===== src/rtl/spi_target_core.sv =====
// ---------------------------------------------------------------------------
// spi_target_core: SPI target (modes 0-3) with FWFT RX/TX FIFOs, sticky errors
// Revision: 1.0
// ---------------------------------------------------------------------------
`default_nettype none

module spi_target_fifo #(
  parameter int W     = 8,
  parameter int DEPTH = 4
) (
  input  logic                   clk,
  input  logic                   rst,
  input  logic                   push,
  input  logic [W-1:0]           push_data,
  input  logic                   pop,
  output logic [W-1:0]           head,
  output logic [$clog2(DEPTH):0] level
);
  localparam int c_aw = $clog2(DEPTH);
  localparam logic [c_aw:0] c_depth = (c_aw+1)'(DEPTH);

  logic [W-1:0]    r_mem [DEPTH];
  logic [c_aw-1:0] r_wr_ptr;
  logic [c_aw-1:0] r_rd_ptr;
  logic [c_aw:0]   r_level;
  logic            w_empty;
  logic            w_full;
  logic            w_wr_en;
  logic            w_rd_en;

  assign w_empty = (r_level == '0);
  assign w_full  = (r_level == c_depth);
  assign w_rd_en = pop & ~w_empty;
  // A pop frees the slot a full-FIFO push needs in the same cycle.
  assign w_wr_en = push & (~w_full | w_rd_en);

  always_ff @(posedge clk) begin
    if (w_wr_en) begin
      r_mem[r_wr_ptr] <= push_data;
    end
  end

  always_ff @(posedge clk) begin
    if (rst) begin
      r_wr_ptr <= '0;
      r_rd_ptr <= '0;
      r_level  <= '0;
    end else begin
      if (w_wr_en) begin
        r_wr_ptr <= r_wr_ptr + c_aw'(1);
      end
      if (w_rd_en) begin
        r_rd_ptr <= r_rd_ptr + c_aw'(1);
      end
      if (w_wr_en && !w_rd_en) begin
        r_level <= r_level + (c_aw+1)'(1);
      end else if (!w_wr_en && w_rd_en) begin
        r_level <= r_level - (c_aw+1)'(1);
      end
    end
  end

  assign head  = r_mem[r_rd_ptr];
  assign level = r_level;
endmodule

module spi_target_core #(
  parameter int                DATA_W     = 8,
  parameter int                FIFO_DEPTH = 4,
  parameter logic [DATA_W-1:0] TX_IDLE    = '1
) (
  input  logic                          sys_clk,
  input  logic                          sys_rst,
  input  logic                          sclk_i,
  input  logic                          mosi_i,
  input  logic                          ss_n_i,
  output logic                          miso_o,
  output logic                          miso_oe_o,
  input  logic                          cpol_i,
  input  logic                          cpha_i,
  input  logic                          ie_i,
  output logic [DATA_W-1:0]             rx_data_o,
  output logic                          rx_valid_o,
  input  logic                          rx_ready_i,
  input  logic [DATA_W-1:0]             tx_data_i,
  input  logic                          tx_valid_i,
  output logic                          tx_ready_o,
  output logic [$clog2(FIFO_DEPTH):0]   rx_level_o,
  output logic [2:0]                    err_o,
  input  logic [2:0]                    err_clr_i,
  output logic                          irq_o
);
  localparam int c_cnt_w = $clog2(DATA_W);
  localparam int c_lvl_w = $clog2(FIFO_DEPTH) + 1;
  localparam logic [c_lvl_w-1:0] c_depth    = c_lvl_w'(FIFO_DEPTH);
  localparam logic [c_cnt_w-1:0] c_last_bit = c_cnt_w'(DATA_W - 1);
  localparam logic [0:0] c_st_idle   = 1'b0;
  localparam logic [0:0] c_st_active = 1'b1;

  logic [1:0]         r_sclk_sync;
  logic [1:0]         r_mosi_sync;
  logic [1:0]         r_ss_sync;
  logic [1:0]         r_sync_vld;
  logic               r_sclk_d;
  logic               r_ss_d;
  logic               r_armed;
  logic [0:0]         r_state;
  logic               r_cpol;
  logic               r_cpha;
  logic               r_skip_shift;
  logic [c_cnt_w-1:0] r_cnt;
  logic [DATA_W-2:0]  r_rx_sr;
  logic [DATA_W-1:0]  r_tx_sr;
  logic [2:0]         r_err;
  logic               r_irq;

  logic               w_sclk;
  logic               w_mosi;
  logic               w_ss;
  logic               w_rise;
  logic               w_fall;
  logic               w_lead;
  logic               w_trail;
  logic               w_frame_start;
  logic               w_frame_end;
  logic               w_active;
  logic               w_sample;
  logic               w_shift;
  logic               w_word_done;
  logic               w_tx_load;
  logic [DATA_W-1:0]  w_rx_word;
  logic [DATA_W-1:0]  w_tx_head;
  logic [DATA_W-1:0]  w_load_word;
  logic [c_lvl_w-1:0] w_rx_level;
  logic [c_lvl_w-1:0] w_tx_level;
  logic               w_tx_empty;
  logic               w_rx_full;
  logic               w_rx_pop;
  logic [2:0]         w_err_set;

  assign w_sclk = r_sclk_sync[1];
  assign w_mosi = r_mosi_sync[1];
  assign w_ss   = r_ss_sync[1];

  // r_armed requires a genuine high ss_n sample after reset before any frame.
  always_ff @(posedge sys_clk) begin
    if (sys_rst) begin
      r_sclk_sync <= 2'b00;
      r_mosi_sync <= 2'b00;
      r_ss_sync   <= 2'b11;
      r_sync_vld  <= 2'b00;
      r_sclk_d    <= 1'b0;
      r_ss_d      <= 1'b1;
      r_armed     <= 1'b0;
    end else begin
      r_sclk_sync <= {r_sclk_sync[0], sclk_i};
      r_mosi_sync <= {r_mosi_sync[0], mosi_i};
      r_ss_sync   <= {r_ss_sync[0], ss_n_i};
      r_sync_vld  <= {r_sync_vld[0], 1'b1};
      r_sclk_d    <= w_sclk;
      r_ss_d      <= w_ss;
      if (r_sync_vld[1] && w_ss) begin
        r_armed <= 1'b1;
      end
    end
  end

  assign w_rise        = w_sclk & ~r_sclk_d;
  assign w_fall        = ~w_sclk & r_sclk_d;
  assign w_lead        = r_cpol ? w_fall : w_rise;
  assign w_trail       = r_cpol ? w_rise : w_fall;
  assign w_frame_start = (r_state == c_st_idle) & r_armed & r_ss_d & ~w_ss;
  assign w_frame_end   = (r_state == c_st_active) & ~r_ss_d & w_ss;
  assign w_active      = (r_state == c_st_active) & ~w_frame_end;
  assign w_sample      = w_active & (r_cpha ? w_trail : w_lead);
  assign w_shift       = w_active & (r_cpha ? w_lead : w_trail);
  assign w_word_done   = w_sample & (r_cnt == c_last_bit);
  assign w_rx_word     = {r_rx_sr, w_mosi};
  assign w_tx_load     = w_frame_start | w_word_done;
  assign w_tx_empty    = (w_tx_level == '0);
  assign w_load_word   = w_tx_empty ? TX_IDLE : w_tx_head;

  // The shift edge right after any word load keeps the MSB in place: for
  // CPHA=0 it is the tail of the finished word, for CPHA=1 the new word's lead.
  always_ff @(posedge sys_clk) begin
    if (sys_rst) begin
      r_state      <= c_st_idle;
      r_cpol       <= 1'b0;
      r_cpha       <= 1'b0;
      r_skip_shift <= 1'b0;
      r_cnt        <= '0;
      r_rx_sr      <= '0;
      r_tx_sr      <= '0;
    end else if (w_frame_start) begin
      r_state      <= c_st_active;
      r_cpol       <= cpol_i;
      r_cpha       <= cpha_i;
      r_skip_shift <= cpha_i;
      r_cnt        <= '0;
      r_rx_sr      <= '0;
      r_tx_sr      <= w_load_word;
    end else if (w_frame_end) begin
      r_state      <= c_st_idle;
      r_cnt        <= '0;
      r_tx_sr      <= '0;
    end else begin
      if (w_sample) begin
        r_rx_sr <= w_rx_word[DATA_W-2:0];
        r_cnt   <= w_word_done ? '0 : r_cnt + c_cnt_w'(1);
      end
      if (w_word_done) begin
        r_tx_sr      <= w_load_word;
        r_skip_shift <= 1'b1;
      end else if (w_shift) begin
        if (r_skip_shift) begin
          r_skip_shift <= 1'b0;
        end else begin
          r_tx_sr <= {r_tx_sr[DATA_W-2:0], 1'b0};
        end
      end
    end
  end

  spi_target_fifo #(
    .W     (DATA_W),
    .DEPTH (FIFO_DEPTH)
  ) u_rx_fifo (
    .clk       (sys_clk),
    .rst       (sys_rst),
    .push      (w_word_done),
    .push_data (w_rx_word),
    .pop       (w_rx_pop),
    .head      (rx_data_o),
    .level     (w_rx_level)
  );

  spi_target_fifo #(
    .W     (DATA_W),
    .DEPTH (FIFO_DEPTH)
  ) u_tx_fifo (
    .clk       (sys_clk),
    .rst       (sys_rst),
    .push      (tx_valid_i & tx_ready_o),
    .push_data (tx_data_i),
    .pop       (w_tx_load),
    .head      (w_tx_head),
    .level     (w_tx_level)
  );

  assign rx_valid_o = (w_rx_level != '0);
  assign rx_level_o = w_rx_level;
  assign tx_ready_o = (w_tx_level != c_depth);
  assign w_rx_full  = (w_rx_level == c_depth);
  assign w_rx_pop   = rx_valid_o & rx_ready_i;

  assign w_err_set = {w_frame_end & (r_cnt != '0),
                      w_tx_load & w_tx_empty,
                      w_word_done & w_rx_full & ~w_rx_pop};

  always_ff @(posedge sys_clk) begin
    if (sys_rst) begin
      r_err <= 3'b000;
      r_irq <= 1'b0;
    end else begin
      r_err <= (r_err & ~err_clr_i) | w_err_set;
      r_irq <= ie_i & (rx_valid_o | (|r_err));
    end
  end

  assign err_o     = r_err;
  assign irq_o     = r_irq;
  assign miso_oe_o = (r_state == c_st_active);
  assign miso_o    = (r_state == c_st_active) & r_tx_sr[DATA_W-1];
endmodule

`default_nettype wire


===== config.mk =====
export PLATFORM = ihp-sg13g2
export DESIGN_NAME = spi_target_core
export DESIGN_NICKNAME = d
export VERILOG_FILES = /design/src/rtl/spi_target_core.sv
export SDC_FILE = /design/constraint.sdc
export NUM_CORES = 1
export LEC_CHECK = 0
export BUFFER_PORTS_ARGS = -buffer_cell sg13g2_buf_2
export CELL_PAD_IN_SITES_DETAIL_PLACEMENT = 0
export CELL_PAD_IN_SITES_GLOBAL_PLACEMENT = 2
export CORE_MARGIN = 18
export CORE_UTILIZATION = 42
export CTS_BUF_LIST = sg13g2_buf_16
export DETAILED_ROUTE_END_ITERATION = 16
export PLACE_DENSITY_LB_ADDON = 0.15
export SLEW_MARGIN = 20
export SYNTH_ARGS = -nofsm -noshare
export SYNTH_HDL_FRONTEND = slang
export SYNTH_SLANG_ARGS = --single-unit

===== constraint.sdc =====
create_clock -name sys_clk -period 2.06 [get_ports sys_clk]
set_input_delay 0.412 -clock sys_clk [delete_from_list [all_inputs] [get_ports sys_clk]]
set_output_delay 0.412 -clock sys_clk [all_outputs]
set_load 0.01 [all_outputs]

===== ihp-sg13g2_excerpts/config.mk =====
# From ihp-sg13g2/config.mk (excerpt)
# The design's config.mk overrides what is set with ?=.
export DONT_USE_CELLS += \
sg13g2_lgcp_1 \
sg13g2_sighold \
sg13g2_slgcp_1 \
sg13g2_dfrbp_2
export IO_PLACER_V ?= Metal2
export IO_PLACER_H ?= Metal3
export MIN_ROUTING_LAYER    ?= Metal2
export MAX_ROUTING_LAYER    ?= Metal5

===== ihp-sg13g2_excerpts/tech.lef =====
# From ihp-sg13g2/lef/sg13g2_tech.lef (excerpt)
LAYER Metal1
  TYPE ROUTING ;
  DIRECTION HORIZONTAL ;
  PITCH 0.42 ;
  WIDTH 0.16 ;
END Metal1
LAYER Metal2
  TYPE ROUTING ;
  DIRECTION VERTICAL ;
  PITCH 0.48 ;
  WIDTH 0.20 ;
END Metal2
LAYER Metal3
  TYPE ROUTING ;
  DIRECTION HORIZONTAL ;
  PITCH 0.42 ;
  WIDTH 0.20 ;
END Metal3
LAYER Metal4
  TYPE ROUTING ;
  DIRECTION VERTICAL ;
  PITCH 0.48 ;
  WIDTH 0.20 ;
END Metal4
LAYER Metal5
  TYPE ROUTING ;
  DIRECTION HORIZONTAL ;
  PITCH 0.42 ;
  WIDTH 0.20 ;
END Metal5
# From ihp-sg13g2/lef/sg13g2_stdcell.lef (excerpt)
SITE CoreSite
  CLASS CORE ;
  SIZE 0.48 BY 3.78 ;
END CoreSite

===== ihp-sg13g2_excerpts/setRC.tcl =====
# From ihp-sg13g2/setRC.tcl (excerpt)
# kohm/um and pF/um, for estimates until the routed wires are extracted.
set_layer_rc -layer Metal2 -resistance 2.53519E-03 -capacitance 1.69121E-04
set_layer_rc -layer Metal3 -resistance 1.54329E-03 -capacitance 1.82832E-04
set_layer_rc -layer Metal4 -resistance 6.31424E-04 -capacitance 1.66454E-04
set_layer_rc -layer Metal5 -resistance 6.84051E-04 -capacitance 8.57431E-05
set_wire_rc -signal -resistance 2.07259E-03 -capacitance 1.73072E-04
set_wire_rc -clock -resistance 2.48603E-03 -capacitance 1.44812E-04

===== ihp-sg13g2_excerpts/cells.lib =====
/* Excerpt of the cell library that the flow read, with its values unchanged. It holds, for a
   selection of cell families, the type with the most instances after synthesis of the first run. It
   also covers part of the worst setup path after synthesis of the first run. Some of that path's
   arcs have their delay table, in full. Further tables are examples, with their first few index
   points only. Other cells, attributes and tables are omitted. */
/* ihp-sg13g2/lib/sg13g2_stdcell_typ_1p20V_25C.lib */
library (sg13g2_stdcell_typ_1p20V_25C) {
  delay_model : table_lookup;
  capacitive_load_unit (1,pf);
  leakage_power_unit : "1pW";
  time_unit : "1ns";
  voltage_unit : "1V";
  nom_temperature : 25;
  nom_voltage : 1.2;
  operating_conditions (sg13g2_stdcell_typ_1p20V_25C) {
    process : 1;
    temperature : 25;
    voltage : 1.2;
  }
  lu_table_template (TIMING_DELAY_7x7ds1) {
    variable_1 : input_net_transition;
    variable_2 : total_output_net_capacitance;
  }
  power_lut_template (passive_POWER_7x1ds1) {
    variable_1 : input_transition_time;
  }
  cell (sg13g2_buf_4) {
    area : 14.5152;
    pin (X) {
      direction : "output";
      function : "A";
      timing () {
        related_pin : "A";
        timing_sense : positive_unate;
        timing_type : combinational;
        cell_rise (TIMING_DELAY_7x7ds1) {
          index_1 ("0.0186, 0.0966, 0.174, 0.3294, 0.6408, 1.263, 2.5074");
          index_2 ("0.001, 0.0936, 0.156, 0.2592, 0.432, 0.72, 1.2");
          values ( \
            "0.0708627, 0.146472, 0.190494, 0.262318, 0.382614, 0.582578, 0.915767", \
            "0.112562, 0.189354, 0.233147, 0.305124, 0.425221, 0.625319, 0.958699", \
            "0.142069, 0.221334, 0.264958, 0.336668, 0.456993, 0.657009, 0.989728", \
            "0.186016, 0.270647, 0.313167, 0.384914, 0.504516, 0.704125, 1.03711", \
            "0.250398, 0.343617, 0.387176, 0.458528, 0.576566, 0.774763, 1.10751", \
            "0.343592, 0.452729, 0.497676, 0.567669, 0.685707, 0.882699, 1.21466", \
            "0.476174, 0.609273, 0.659483, 0.731131, 0.84833, 1.04444, 1.3752" \
          );
        }
      }
    }
    pin (A) {
      direction : "input";
      capacitance : 0.00370215;
    }
  }
  cell (sg13g2_dfrbpq_1) {
    area : 48.9888;
    cell_leakage_power : 510.516;
    pin (Q) {
      direction : "output";
      function : "IQ";
    }
    pin (CLK) {
      direction : "input";
      capacitance : 0.00276968;
      internal_power () {
        rise_power (passive_POWER_7x1ds1) {
          index_1 ("0.0186, 0.0966, 0.174");
          values ( \
            "0.0110468, 0.0106605, 0.0106869" \
          );
        }
      }
    }
    pin (D) {
      direction : "input";
      capacitance : 0.00141962;
    }
    pin (RESET_B) {
      direction : "input";
      capacitance : 0.00508666;
    }
    ff (IQ,IQN) {
      clear : "RESET_B'";
      clocked_on : "CLK";
      next_state : "D";
    }
  }
  cell (sg13g2_mux2_1) {
    area : 18.144;
    cell_leakage_power : 246.339;
    pin (X) {
      direction : "output";
      function : "(!S*A0)+(S*A1)";
    }
    pin (A0) {
      direction : "input";
      capacitance : 0.00278055;
    }
    pin (A1) {
      direction : "input";
      capacitance : 0.00288461;
    }
    pin (S) {
      direction : "input";
      capacitance : 0.00505031;
    }
  }
  cell (sg13g2_nand2_1) {
    area : 7.2576;
    cell_leakage_power : 81.2456;
    pin (Y) {
      direction : "output";
      function : "!(A*B)";
    }
    pin (A) {
      direction : "input";
      capacitance : 0.00288593;
    }
    pin (B) {
      direction : "input";
      capacitance : 0.00297812;
    }
  }
  cell (sg13g2_nor2_1) {
    area : 7.2576;
    pin (Y) {
      direction : "output";
      function : "!(A+B)";
      timing () {
        related_pin : "B";
        timing_sense : negative_unate;
        timing_type : combinational;
        cell_rise (TIMING_DELAY_7x7ds1) {
          index_1 ("0.0186, 0.0966, 0.174, 0.3294, 0.6408, 1.263, 2.5074");
          index_2 ("0.001, 0.0234, 0.039, 0.0648, 0.108, 0.18, 0.3");
          values ( \
            "0.0354437, 0.167884, 0.257977, 0.406183, 0.654438, 1.06774, 1.75696", \
            "0.0583183, 0.203188, 0.293381, 0.442158, 0.690831, 1.10461, 1.79402", \
            "0.0706742, 0.236449, 0.327929, 0.476635, 0.725244, 1.14, 1.82824", \
            "0.0875366, 0.294866, 0.395804, 0.54924, 0.798443, 1.21217, 1.90141", \
            "0.110238, 0.382659, 0.507416, 0.682432, 0.944948, 1.36212, 2.05097", \
            "0.139966, 0.503209, 0.664244, 0.885028, 1.19355, 1.64636, 2.34522", \
            "0.178398, 0.659607, 0.878351, 1.16965, 1.5666, 2.11326, 2.89652" \
          );
        }
      }
    }
    pin (A) {
      direction : "input";
      capacitance : 0.00304068;
    }
    pin (B) {
      direction : "input";
      capacitance : 0.00291906;
    }
  }
  cell (sg13g2_or4_1) {
    area : 14.5152;
    pin (X) {
      direction : "output";
      function : "(A+B+C+D)";
      timing () {
        related_pin : "D";
        timing_sense : positive_unate;
        timing_type : combinational;
        cell_fall (TIMING_DELAY_7x7ds1) {
          index_1 ("0.0186, 0.0966, 0.174, 0.3294, 0.6408, 1.263, 2.5074");
          index_2 ("0.001, 0.0234, 0.039, 0.0648, 0.108, 0.18, 0.3");
          values ( \
            "0.140717, 0.227439, 0.269335, 0.331066, 0.429531, 0.590212, 0.856676", \
            "0.166576, 0.253652, 0.295168, 0.357419, 0.455544, 0.61642, 0.883114", \
            "0.190548, 0.278023, 0.319844, 0.382225, 0.48088, 0.641735, 0.908405", \
            "0.228767, 0.317814, 0.359922, 0.422907, 0.522306, 0.683671, 0.950641", \
            "0.28448, 0.377771, 0.420189, 0.482628, 0.582711, 0.744735, 1.0125", \
            "0.356484, 0.462667, 0.506908, 0.571073, 0.669032, 0.830473, 1.09893", \
            "0.458188, 0.582065, 0.629707, 0.696459, 0.79715, 0.960207, 1.22607" \
          );
        }
      }
    }
    pin (A) {
      direction : "input";
      capacitance : 0.00258785;
    }
    pin (B) {
      direction : "input";
      capacitance : 0.00249715;
    }
    pin (C) {
      direction : "input";
      capacitance : 0.00246439;
    }
    pin (D) {
      direction : "input";
      capacitance : 0.00238229;
    }
  }
}

---- Word-level counts from Yosys, hierarchy flattened ----
Memories as Yosys holds them, arrays and structs flattened. A register that Yosys moved wholly into a read port is not among the register bits.
Cells that the tools add are included.
word-level totals
  register bits ........................... 51
  memory bits (writable) .................. 64
  input bits .............................. 21
  output and inout port bits .............. 19
  logic and storage cells ................. 135
  memories ................................ 2
memory list
  memory           depth  width  rd ports  clocked after Yosys merged registers in  write ports  RTL line  RTL
  u_rx_fifo.r_mem  4      8      1         1                                        1            22        logic [W-1:0] r_mem [DEPTH];
  u_tx_fifo.r_mem  4      8      1         1                                        1            22
operators by class
  add/subtract/negate cells ............... 9
  eq/ne operators ......................... 6
  multiplexer cells ....................... 30
  bitwise gates (word level) .............. 41
  reductions and logical operators ........ 24
operators with widths
  operator               number
  $mux W8                6
  $and A1 B1 Y1          23
  $mux W1                15
  $mux W3                5
  $not A1 Y1             11
  $add A3 B1 Y3 const B  3
  $eq A3 B3 Y1 const B   3
  $reduce_bool A3 Y1     3
  $add A2 B1 Y2 const B  4
  $mux W2                4
  $logic_not A3 Y1       2
  $reduce_and A2 Y1      3
  $reduce_bool A2 Y1     3
  $reduce_or A3 Y1       2
  $sub A3 B1 Y3 const B  2
  $logic_and A1 B1 Y1    5
  $logic_not A1 Y1       4
  $ne A4 B1 Y1 const B   1
  $or A1 B1 Y1           4
  $reduce_bool A4 Y1     1
  $and A3 B3 Y3          1
  $ne A3 B3 Y1 const B   1
  $not A3 Y3             1
  $or A3 B3 Y3           1
  2 further kinds        2

---- Depth between registers and ports, before layout ----
Gate-level depths: netlist of the first run.
  depth in word-level cells ............... 15
  gate-level depth with buffers ........... 8
  gate-level depth less buffers ........... 5

---- Cells and area by module ----
Synthesis of the first run repeated with hierarchy kept, for this count alone.
second synthesis, totals
  cells, all modules ...................... 443
  area total of the unflattened synthesis .. 10024.4 um2
modules (own cells, without submodules)
  module           times used  cells each  area each (um2)  sequential area each (um2)
  spi_target_fifo  2           131         3378.4           2008.5
  spi_target_core  1           181         3267.7           1812.6

---- Least setup slack after synthesis of the first run ----
OpenSTA, ideal clock, no wires.
  path type ............................... input -> register
  from .................................... input rx_ready_i
  to ...................................... memory u_rx_fifo.r_mem[1][1]
  setup time .............................. 0.122 ns
  data arrival time ....................... 1.134 ns
  required time ........................... 1.938 ns
  slack ................................... 0.804 ns
  stages on the path ...................... 6
  path buffers ............................ 2
  path through ............................ buf_1 > nor4_2 > or4_1 > nor2_1 > buf_4 > mux2_1
on the way
  word-level cells in the longest chain between the ends .. 6
ends and longest elaborated chain
  element                        RTL line  RTL
  start: declaration             84        input logic rx_ready_i,
  $and A1 B1 Y1                  254       assign w_rx_pop = rx_valid_o & rx_ready_i;
  $and A1 B1 Y1                  33        assign w_rd_en = pop & ~w_empty;
  $or A1 B1 Y1                   35        assign w_wr_en = push & (~w_full | w_rd_en);
  $and A1 B1 Y1                  35
  $mux W1                        38        if (w_wr_en) begin
  $mux W1 (implied by the code)  39        r_mem[r_wr_ptr] <= push_data;
  end: declaration               22
No other way between the ends.

---- Worst setup path in the final report of the first run ----
  from .................................... register r_cpha
  to ...................................... memory u_rx_fifo.r_mem[1][5]
on the way
  word-level cells in the longest chain between the ends .. 6
ends and longest elaborated chain
  element                        RTL line  RTL
  start: declaration             109       logic r_cpha;
  start signal: assignment       197       r_cpha <= cpha_i;
  $mux W1                        175       assign w_sample = w_active & (r_cpha ? w_trail : w_lead);
  $and A1 B1 Y1                  175
  $and A1 B1 Y1                  177       assign w_word_done = w_sample & (r_cnt == c_last_bit);
  $and A1 B1 Y1                  35
  $mux W1                        38
  $mux W1 (implied by the code)  39
No other way between the ends.

---- Use of the excerpt's cells after synthesis of the first run ----
cells by type
  library cell      number  area (um2)
  dfrbpq_1          119     5829.7
  mux2_1            74      1342.7
  nand2_1           32      232.2
  nor2_1            26      188.7
  buf_4             7       101.6
  or4_1             2       29.0
  other types (28)  200     2400.3
  all cells         460     10124.2

---- Slew, load and delay along the worst setup path after synthesis of the first run ----
OpenSTA, ideal clock, no wires.
launch
  path type ............................... input -> register
  input arrival ........................... 0.4120 ns
arc by arc
  library cell  pins  edges       input slew (ns)  output load (pF)  cell delay (ns)  output arrival (ns)
  buf_1         A->X  rise->rise  0.0000           0.0271            0.1175           0.5295
  nor4_2        D->Y  rise->fall  0.1184           0.0160            0.0776           0.6071
  or4_1         D->X  fall->fall  0.0600           0.0079            0.1812           0.7883
  nor2_1        B->Y  fall->rise  0.0577           0.0039            0.0646           0.8529
  buf_4         A->X  rise->rise  0.0578           0.0408            0.1245           0.9774
  mux2_1        S->X  rise->fall  0.0580           0.0014            0.1567           1.1342
at the end point
  data arrival time ....................... 1.1342 ns
  required time ........................... 1.9380 ns
  slack ................................... 0.8039 ns

==> impl_results.rst, run 1 <==
.. list-table::
   :header-rows: 1

   * - Metric
     - Value
   * - Outcome
     - complete, but fails checks
   * - Violations in the final reports
     - max-fanout violations
   * - CTS max path bufs
     - 3
   * - Clock skew
     - 0.0144 ns
   * - Worst path bufs/invs
     - 2
   * - CTS Buf Count
     - 49
   * - CTS tree
     - done
   * - Weighted congestion at the end of routability-driven global placement
     - 0.477
   * - Leakage
     - 726 nW
   * - HP Start
     - r_sclk_sync[0]
   * - Total congestion overflow after global routing
     - 0
   * - Synthesis-to-layout area growth
     - 32.4%
   * - Capturing element type of the critical path
     - flip-flop
   * - Critical path start-end classification
     - flip-flop to flip-flop
   * - Relative contribution of sequential cells to total power
     - 0.420
   * - Initial antenna violation count
     - 0
   * - Post-detail-place hpwl
     - around 12 mm
   * - Initial detailed-routing violation count
     - roughly 170
   * - Shortest clock period the worst path allows after layout
     - between 1.5 and 2 ns
   * - Post-Route Utilization
     - 0.574
   * - Switching Power
     - between 1 and 1.5 mW
   * - CTS H-tree depth
     - 5
   * - Final Cycle Share
     - 0.811
   * - Remaining antenna violation count
     - 0
   * - Max-capacitance violation count
     - 0
   * - Initial standard-cell utilization of the core
     - 0.433
   * - PwrDens
     - 622 nW/um^2
   * - Number of placement rows
     - 40
   * - Fraction of power consumed by combinational cells
     - 0.034
   * - Data arrival time of the critical path
     - ~1.8 ns
   * - Pin count of the biggest net entering global routing
     - 17
   * - Aggregate global-route resource usage
     - 0.0629
   * - Maximum clock frequency
     - around 600 MHz
   * - Synth Warn #
     - 1
   * - Peak ir drop on the vdd network
     - roughly 0.013 V
   * - Crit path setup slack, layout
     - between 0.3 and 0.4 ns
   * - Max stage delay on crit path
     - approximately 0.26 ns
   * - Quantity of I/O buffers inserted on ports
     - 39
   * - Total iterations of the first detailed-routing run
     - 4
   * - Clock sink count
     - between 100 and 150
   * - Number of synthesized register bits
     - 119
   * - Insertion delay to the later sink of the worst-skew pair
     - about 0.29 ns
   * - Crit Reg-Reg Startpoint
     - r_cpha
   * - DP Worst Slack
     - about 0.38 ns
   * - Internal power
     - about 7.0 mW
   * - Routed Wire Length
     - approximately 16 mm
   * - Aggregate negative setup slack
     - 0 ns
   * - Pins over their fanout limit
     - 1
   * - Cell type of the slowest stage on the worst timing path
     - sg13g2_mux2_1
   * - Total vias in the final route
     - roughly 3,600
   * - Routed vias/inst
     - 5.44
   * - Yosys cell types
     - 34
   * - Cell chain of the critical path
     - xor2_1, mux2_1, buf_1, or4_1, nor2_1, buf_1, mux2_1
   * - # resized after CTS
     - 0
   * - Ratio of cells with drive above 1 in the final layout
     - 0.141
   * - IO Count
     - 40
   * - Critical path fanouts, max
     - 8
   * - Sequential cell area fraction in the yosys report
     - 0.576
   * - Wire length of the first global-routing pass
     - roughly 26 mm
   * - Final number of max-transition violations
     - 0
   * - Setup crit start
     - r_cpha
   * - Mapped Area
     - around 10,000 um^2
   * - Proportion of power drawn by the clock network
     - 0.546
   * - FILL cells
     - around 1,200
   * - Number of design rule violations left after detail routing
     - 0
   * - Detail-routed net length per standard cell
     - 24.5 um
   * - Synth Instances
     - 460
   * - Number of endpoints with negative hold slack in the final report
     - 0
   * - Hold-fix buffers at CTS
     - 0
   * - Die Y
     - ~190 um
   * - Mean cell area of the mapped netlist
     - approximately 22 um^2
   * - Worst slew pin tran
     - 0.480 ns
   * - Buffer count from post-CTS setup fixing
     - 0
   * - Setup repair after global routing missed its margin
     - no
   * - Number of global-route vias before repair
     - between 3,000 and 4,000
   * - Clk Tree Root Cell
     - sg13g2_buf_16
   * - Data required time of the critical path
     - roughly 2.2 ns
   * - Antenna Cells
     - 0
   * - Startpoint type of the worst setup path
     - flip-flop
   * - Well Taps
     - 0
   * - Horizontal extent of the die
     - about 190 um
   * - Overall die area
     - roughly 37,000 um^2
   * - Relative slew slack
     - 0.808
   * - Class of the most critical hold timing path
     - flip-flop to flip-flop
   * - Core area
     - around 23,000 um^2
   * - Register clock-pin slew on the reported worst setup and hold paths
     - about 0.02 ns
   * - Switching part of the total power
     - 0.155
   * - Most frequent cells in the layout
     - sg13g2_dfrbpq_1, sg13g2_tiehi, sg13g2_mux2_1
   * - # setup viols final
     - 0
   * - Cell family with most CP delay
     - multiplexers
   * - Post-layout nets
     - between 600 and 700
cell type report:
cell class | instances | area (um^2) | share of cell area
Sequential cell | 119 | 5830 | 0.435
Multi-Input combinational cell | 286 | 3850 | 0.287
Clock buffer | 49 | 2220 | 0.166
Tie cell | 119 | 864 | 0.0644
Timing Repair Buffer | 57 | 484 | 0.0361
Inverter | 20 | 109 | 0.00812
Clock inverter | 9 | 49.0 | 0.00365
path summary, 6_finish.rpt:
check / slack, ns / to / depth (start not counted)
min reg2reg: 0.25 / r_sclk_sync[1] / 1
max reg2reg: 0.39 / u_rx_fifo.r_mem[1][5] / 7
max: 0.39 / u_rx_fifo.r_mem[1][5] / 7
min: 0.25 / r_sclk_sync[1] / 1
cell usage after synthesis (all sizes together):
master	instances	area [um^2]
a21oi	21	191
nor2b	13	118
a21o	2	25.4
xnor2	6	87.1
or2	5	45.4
nand4	6	65.3
mux4	16	610
mux2	74	1340
nor2	27	200
a22oi	4	43.4
and2	4	36.3
inv	20	109
or4	2	29.0
nor3	6	61.7
or3	2	25.4
nor4	6	87.1
a221oi	7	102
nand3b	3	38.1
and3	4	50.8
xor2	7	102
nand2	33	243
dfrbpq	119	5830
o21ai	14	127
nand3	14	127
nand2b	10	90.7
buf	34	332
tiehi	1	7.26
worst reg2reg max path, stage by stage (launching register included):
cell and delay, ns:
sg13g2_dfrbpq_1 0.18, sg13g2_xor2_1 0.18, sg13g2_mux2_1 0.26, sg13g2_buf_1 0.17
sg13g2_or4_1 0.25, sg13g2_nor2_1 0.06, sg13g2_buf_1 0.22, sg13g2_mux2_1 0.21
power by group through the flow:
| stage | sequential (mW) | clock [mW] | combinational [mW] |
|---|---|---|---|
| 2_1_floorplan | 3.49 | 0 | 0.237 |
| 3_3_place_gp | 3.52 | 0 | 0.282 |
| 3_5_place_dp | 3.53 | 0 | 0.286 |
| 4_1_cts | 3.51 | 4.60 | 0.289 |
| 5_1_grt | 3.52 | 4.72 | 0.320 |
| 6_report | 3.50 | 4.55 | 0.287 |
registers in the layout (all words and copies together), names as in the netlist, 2 cells and up, named ones only:
signal,cells
err_o,3
r_cnt,3
r_mosi_sync,2
r_rx_sr,7
r_sclk_sync,2
r_ss_sync,2
r_sync_vld,2
r_tx_sr,8
u_rx_fifo.level,3
u_rx_fifo.r_mem,32
u_rx_fifo.r_rd_ptr,2
u_rx_fifo.r_wr_ptr,2
u_tx_fifo.level,3
u_tx_fifo.r_mem,32
u_tx_fifo.r_rd_ptr,2
u_tx_fifo.r_wr_ptr,2
layer usage:
layer / global-route usage / vias to the layer above / wire (um)
Metal2: 0.157 / 1571 / 8940
Metal3: 0.101 / 18 / 7100
Metal4: 0.000489 / 0 / 128
Metal5: 0 / - / 0
Metal1: - / 1995 / -
per-stage QoR:
stage	power [mW]	cell area (um^2)	hold WS, ns	instances
floorplan	3.73	11000	0.246	578
CTS	8.39	13400	0.249	659
global placement	3.80	11100	0.248	601
detailed placement	3.81	11100	0.248	601
finish	8.34	13400	0.255	659
global route	8.57	13400	0.220	659
logic make-up after synthesis:
logic type | share of synthesized area
simple gates | 0.120
flops | 0.576
mux | 0.193
buf+inv | 0.0435
compound gates | 0.0482
xor+xnor | 0.0186
other cells | 0.000717
(Power assumes the default switching activity.)
==> run 2, diff against run 1 <==
==> constraint.sdc (replaced) <==
create_clock -name sys_clk -period 1.7 [get_ports sys_clk]
set_input_delay 0.34 -clock sys_clk [delete_from_list [all_inputs] [get_ports sys_clk]]
set_output_delay 0.34 -clock sys_clk [all_outputs]
set_load 0.01 [all_outputs]
==> impl_results.rst, run 2 (synthesis gave the netlist of run 1 again) <==
.. list-table::
   :header-rows: 1

   * - Metric
     - Value
   * - Number of endpoints with negative hold slack in the final report
     - 0
   * - Proportion of power drawn by the clock network
     - 0.546
   * - Insertion delay to the later sink of the worst-skew pair
     - 0.29 ns
   * - HP Start
     - ie_i
   * - Register-to-Register Path Depth
     - 6
   * - CTS Buf Count
     - between 40 and 50
   * - Largest registers
     - u_rx_fifo.r_mem: 32 flops, u_tx_fifo.r_mem: 32 flops, r_tx_sr: 8 flops
   * - Clock sink count
     - approximately 120
   * - Buffer count from post-CTS setup fixing
     - 0
   * - Shortest clock period the worst path allows after layout
     - 1.51 ns
   * - Peak ir drop on the vdd network
     - 0.00869 V
   * - Clk Tree Root Cell
     - sg13g2_buf_16
   * - Detail-routed net length per standard cell
     - between 20 and 25 um
   * - Number of global-route vias before repair
     - roughly 4,000
   * - Cell depth of the worst min-delay path
     - 3
   * - Most frequent cells in the layout
     - sg13g2_dfrbpq_1, sg13g2_tiehi, sg13g2_mux2_1
   * - Critical path start-end classification
     - flip-flop to output pin
   * - Seq. cell area
     - a little under 6000 um^2
   * - Worst hold slack
     - about 0.2 ns
   * - Total iterations of the first detailed-routing run
     - 4
   * - Worst path bufs/invs
     - 1
   * - Die Y
     - approximately 190 um
   * - Routed Wire Length
     - between 15 and 20 mm
   * - Post-layout nets
     - 679
   * - CTS tree
     - done
   * - Max-capacitance violation count
     - 0
   * - Routed vias/inst
     - between 5 and 6
   * - Core area
     - 23,400 um^2
   * - Worst slew pin tran
     - approximately 0.41 ns
   * - Well Taps
     - 0
   * - Post-detail-place hpwl
     - 11.7 mm
   * - Clock skew
     - approximately 0.009 ns
   * - Final number of max-transition violations
     - 0
   * - Total vias in the final route
     - roughly 3,600
   * - Weighted congestion at the end of routability-driven global placement
     - ~0.48
   * - Switching part of the total power
     - 0.156
   * - Synthesis-to-layout area growth
     - 32.9%
   * - Number of placed instances with taps included
     - 607
   * - Cell family with most CP delay
     - flip-flops
   * - Switching Power
     - between 1.5 and 2 mW
   * - Post-Route Utilization
     - 0.576
   * - Final cell count without fillers
     - 665
   * - CTS max path bufs
     - 3
   * - Data arrival time of the critical path
     - approximately 1.2 ns
   * - Pins over their fanout limit
     - 1
   * - Outcome
     - complete, but fails checks
   * - Critical path fanouts, max
     - 8
   * - Class of the most critical hold timing path
     - input pin to flip-flop
   * - Initial standard-cell utilization of the core
     - 0.433
   * - IO Count
     - 40
   * - Final Cycle Share
     - 0.886
   * - Remaining antenna violation count
     - 0
   * - CTS H-tree depth
     - 5
   * - Overall die area
     - 36,600 um^2
   * - FILL cells
     - approximately 1,200
   * - Ratio of cells with drive above 1 in the final layout
     - 0.143
   * - # setup viols final
     - 0
   * - Initial antenna violation count
     - 0
   * - PwrDens
     - between 700 and 800 nW/um^2
   * - Terminating pin of the worst hold path
     - irq_o
   * - Number of design rule violations left after detail routing
     - 0
   * - Initial detailed-routing violation count
     - ~110
   * - Final Power
     - ~10 mW
   * - Cell chain of the critical path
     - mux4_1, buf_2
   * - Internal power
     - 8.54 mW
   * - Wire length of the first global-routing pass
     - between 20 and 30 mm
   * - Crit Reg-Reg Startpoint
     - r_cpha
   * - Leakage
     - 729 nW
   * - Max stage delay on crit path
     - between 0.4 and 0.5 ns
   * - Number of placement rows
     - 40
   * - Aggregate negative setup slack
     - 0 ns
   * - Capturing element type of the critical path
     - output pin
   * - Maximum clock frequency
     - ~660 MHz
   * - Pin count of the biggest net entering global routing
     - 17
   * - Relative contribution of sequential cells to total power
     - 0.420
   * - Aggregate global-route resource usage
     - 0.0643
   * - Violations in the final reports
     - max-fanout violations
   * - Cell type of the slowest stage on the worst timing path
     - sg13g2_dfrbpq_1
   * - Reg2Reg Capture Point
     - u_rx_fifo.r_mem[1][5]
   * - Fraction of power consumed by combinational cells
     - 0.035
   * - # resized after CTS
     - 0
   * - FF-to-FF setup slack
     - about 0.27 ns
   * - Data required time of the critical path
     - roughly 1.4 ns
   * - Relative slew slack
     - 0.837
   * - Startpoint type of the worst setup path
     - flip-flop
   * - Setup repair after global routing missed its margin
     - no
   * - Horizontal extent of the die
     - 191 um
   * - Total congestion overflow after global routing
     - 0
   * - Combined area of the multi-input logic cells
     - 3850 um^2
   * - Antenna Cells
     - 0
   * - Register clock-pin slew on the reported worst setup and hold paths
     - 0.02 ns
   * - Hold-fix buffers at CTS
     - 0
   * - Quantity of I/O buffers inserted on ports
     - 39
-- run 2: cell types whose count changed in the layout (fill, tap and decap cells not counted), sizes merged --
| cell | previous run | this run |
|---|---|---|
| buf | 106 | 112 |
-- run 2: metal layers --
metal   GRT usage  vias to the layer above  part of all wire  wire [um]
Metal4   0.000366                        0            0.0099        162
Metal2      0.160                     1562              0.56       9170
Metal1          -                     2006                 -          -
Metal5          0                        -                 0          0
Metal3      0.103                       32              0.43       7110
-- run 2: how the worst max path moves through the flow --
stage,from,endpoint,slack [ns],depth (start not counted)
after floorplan,r_cnt[0],u_rx_fifo.r_mem[1][1],0.46,8
after global placement,r_cpha,u_rx_fifo.r_mem[1][5],0.25,6
after detailed placement,r_cpha,u_rx_fifo.r_mem[1][5],0.23,6
after CTS,flip-flop,rx_data_o[4],0.14,2
after global routing,flip-flop,rx_data_o[4],0.07,2
final,flip-flop,rx_data_o[4],0.19,2
-- run 2: layout make-up --
type,count,share of cell area
Sequential cell,119,0.433
Timing Repair Buffer,63,0.0395
Tie cell,119,0.0642
Clock buffer,49,0.165
Multi-Input combinational cell,286,0.286
Inverter,20,0.00809
Clock inverter,9,0.00364
-- run 2: through the flow --
stage,area [um^2],worst slack (ns)
2_1_floorplan,11000,0.458
5_1_grt,13500,0.0658
3_3_place_gp,11200,0.255
3_5_place_dp,11200,0.232
6_report,13500,0.193
4_1_cts,13500,0.144
-- run 2: power groups by stage --
stage	registers [mW]	logic, mW	clock network (mW)
global route	4.27	0.391	5.73
finish	4.25	0.352	5.52
CTS	4.25	0.351	5.57
detailed placement	4.27	0.347	0
floorplan	4.23	0.287	0
global placement	4.26	0.343	0
-- run 2: worst reg2reg max path: stages (launching register included) --
cell and delay (ns):
sg13g2_dfrbpq_1 0.18, sg13g2_xor2_1 0.18, sg13g2_mux2_1 0.28, sg13g2_or4_1 0.25, sg13g2_nor2_1 0.06, sg13g2_buf_2 0.17, sg13g2_mux2_1 0.19
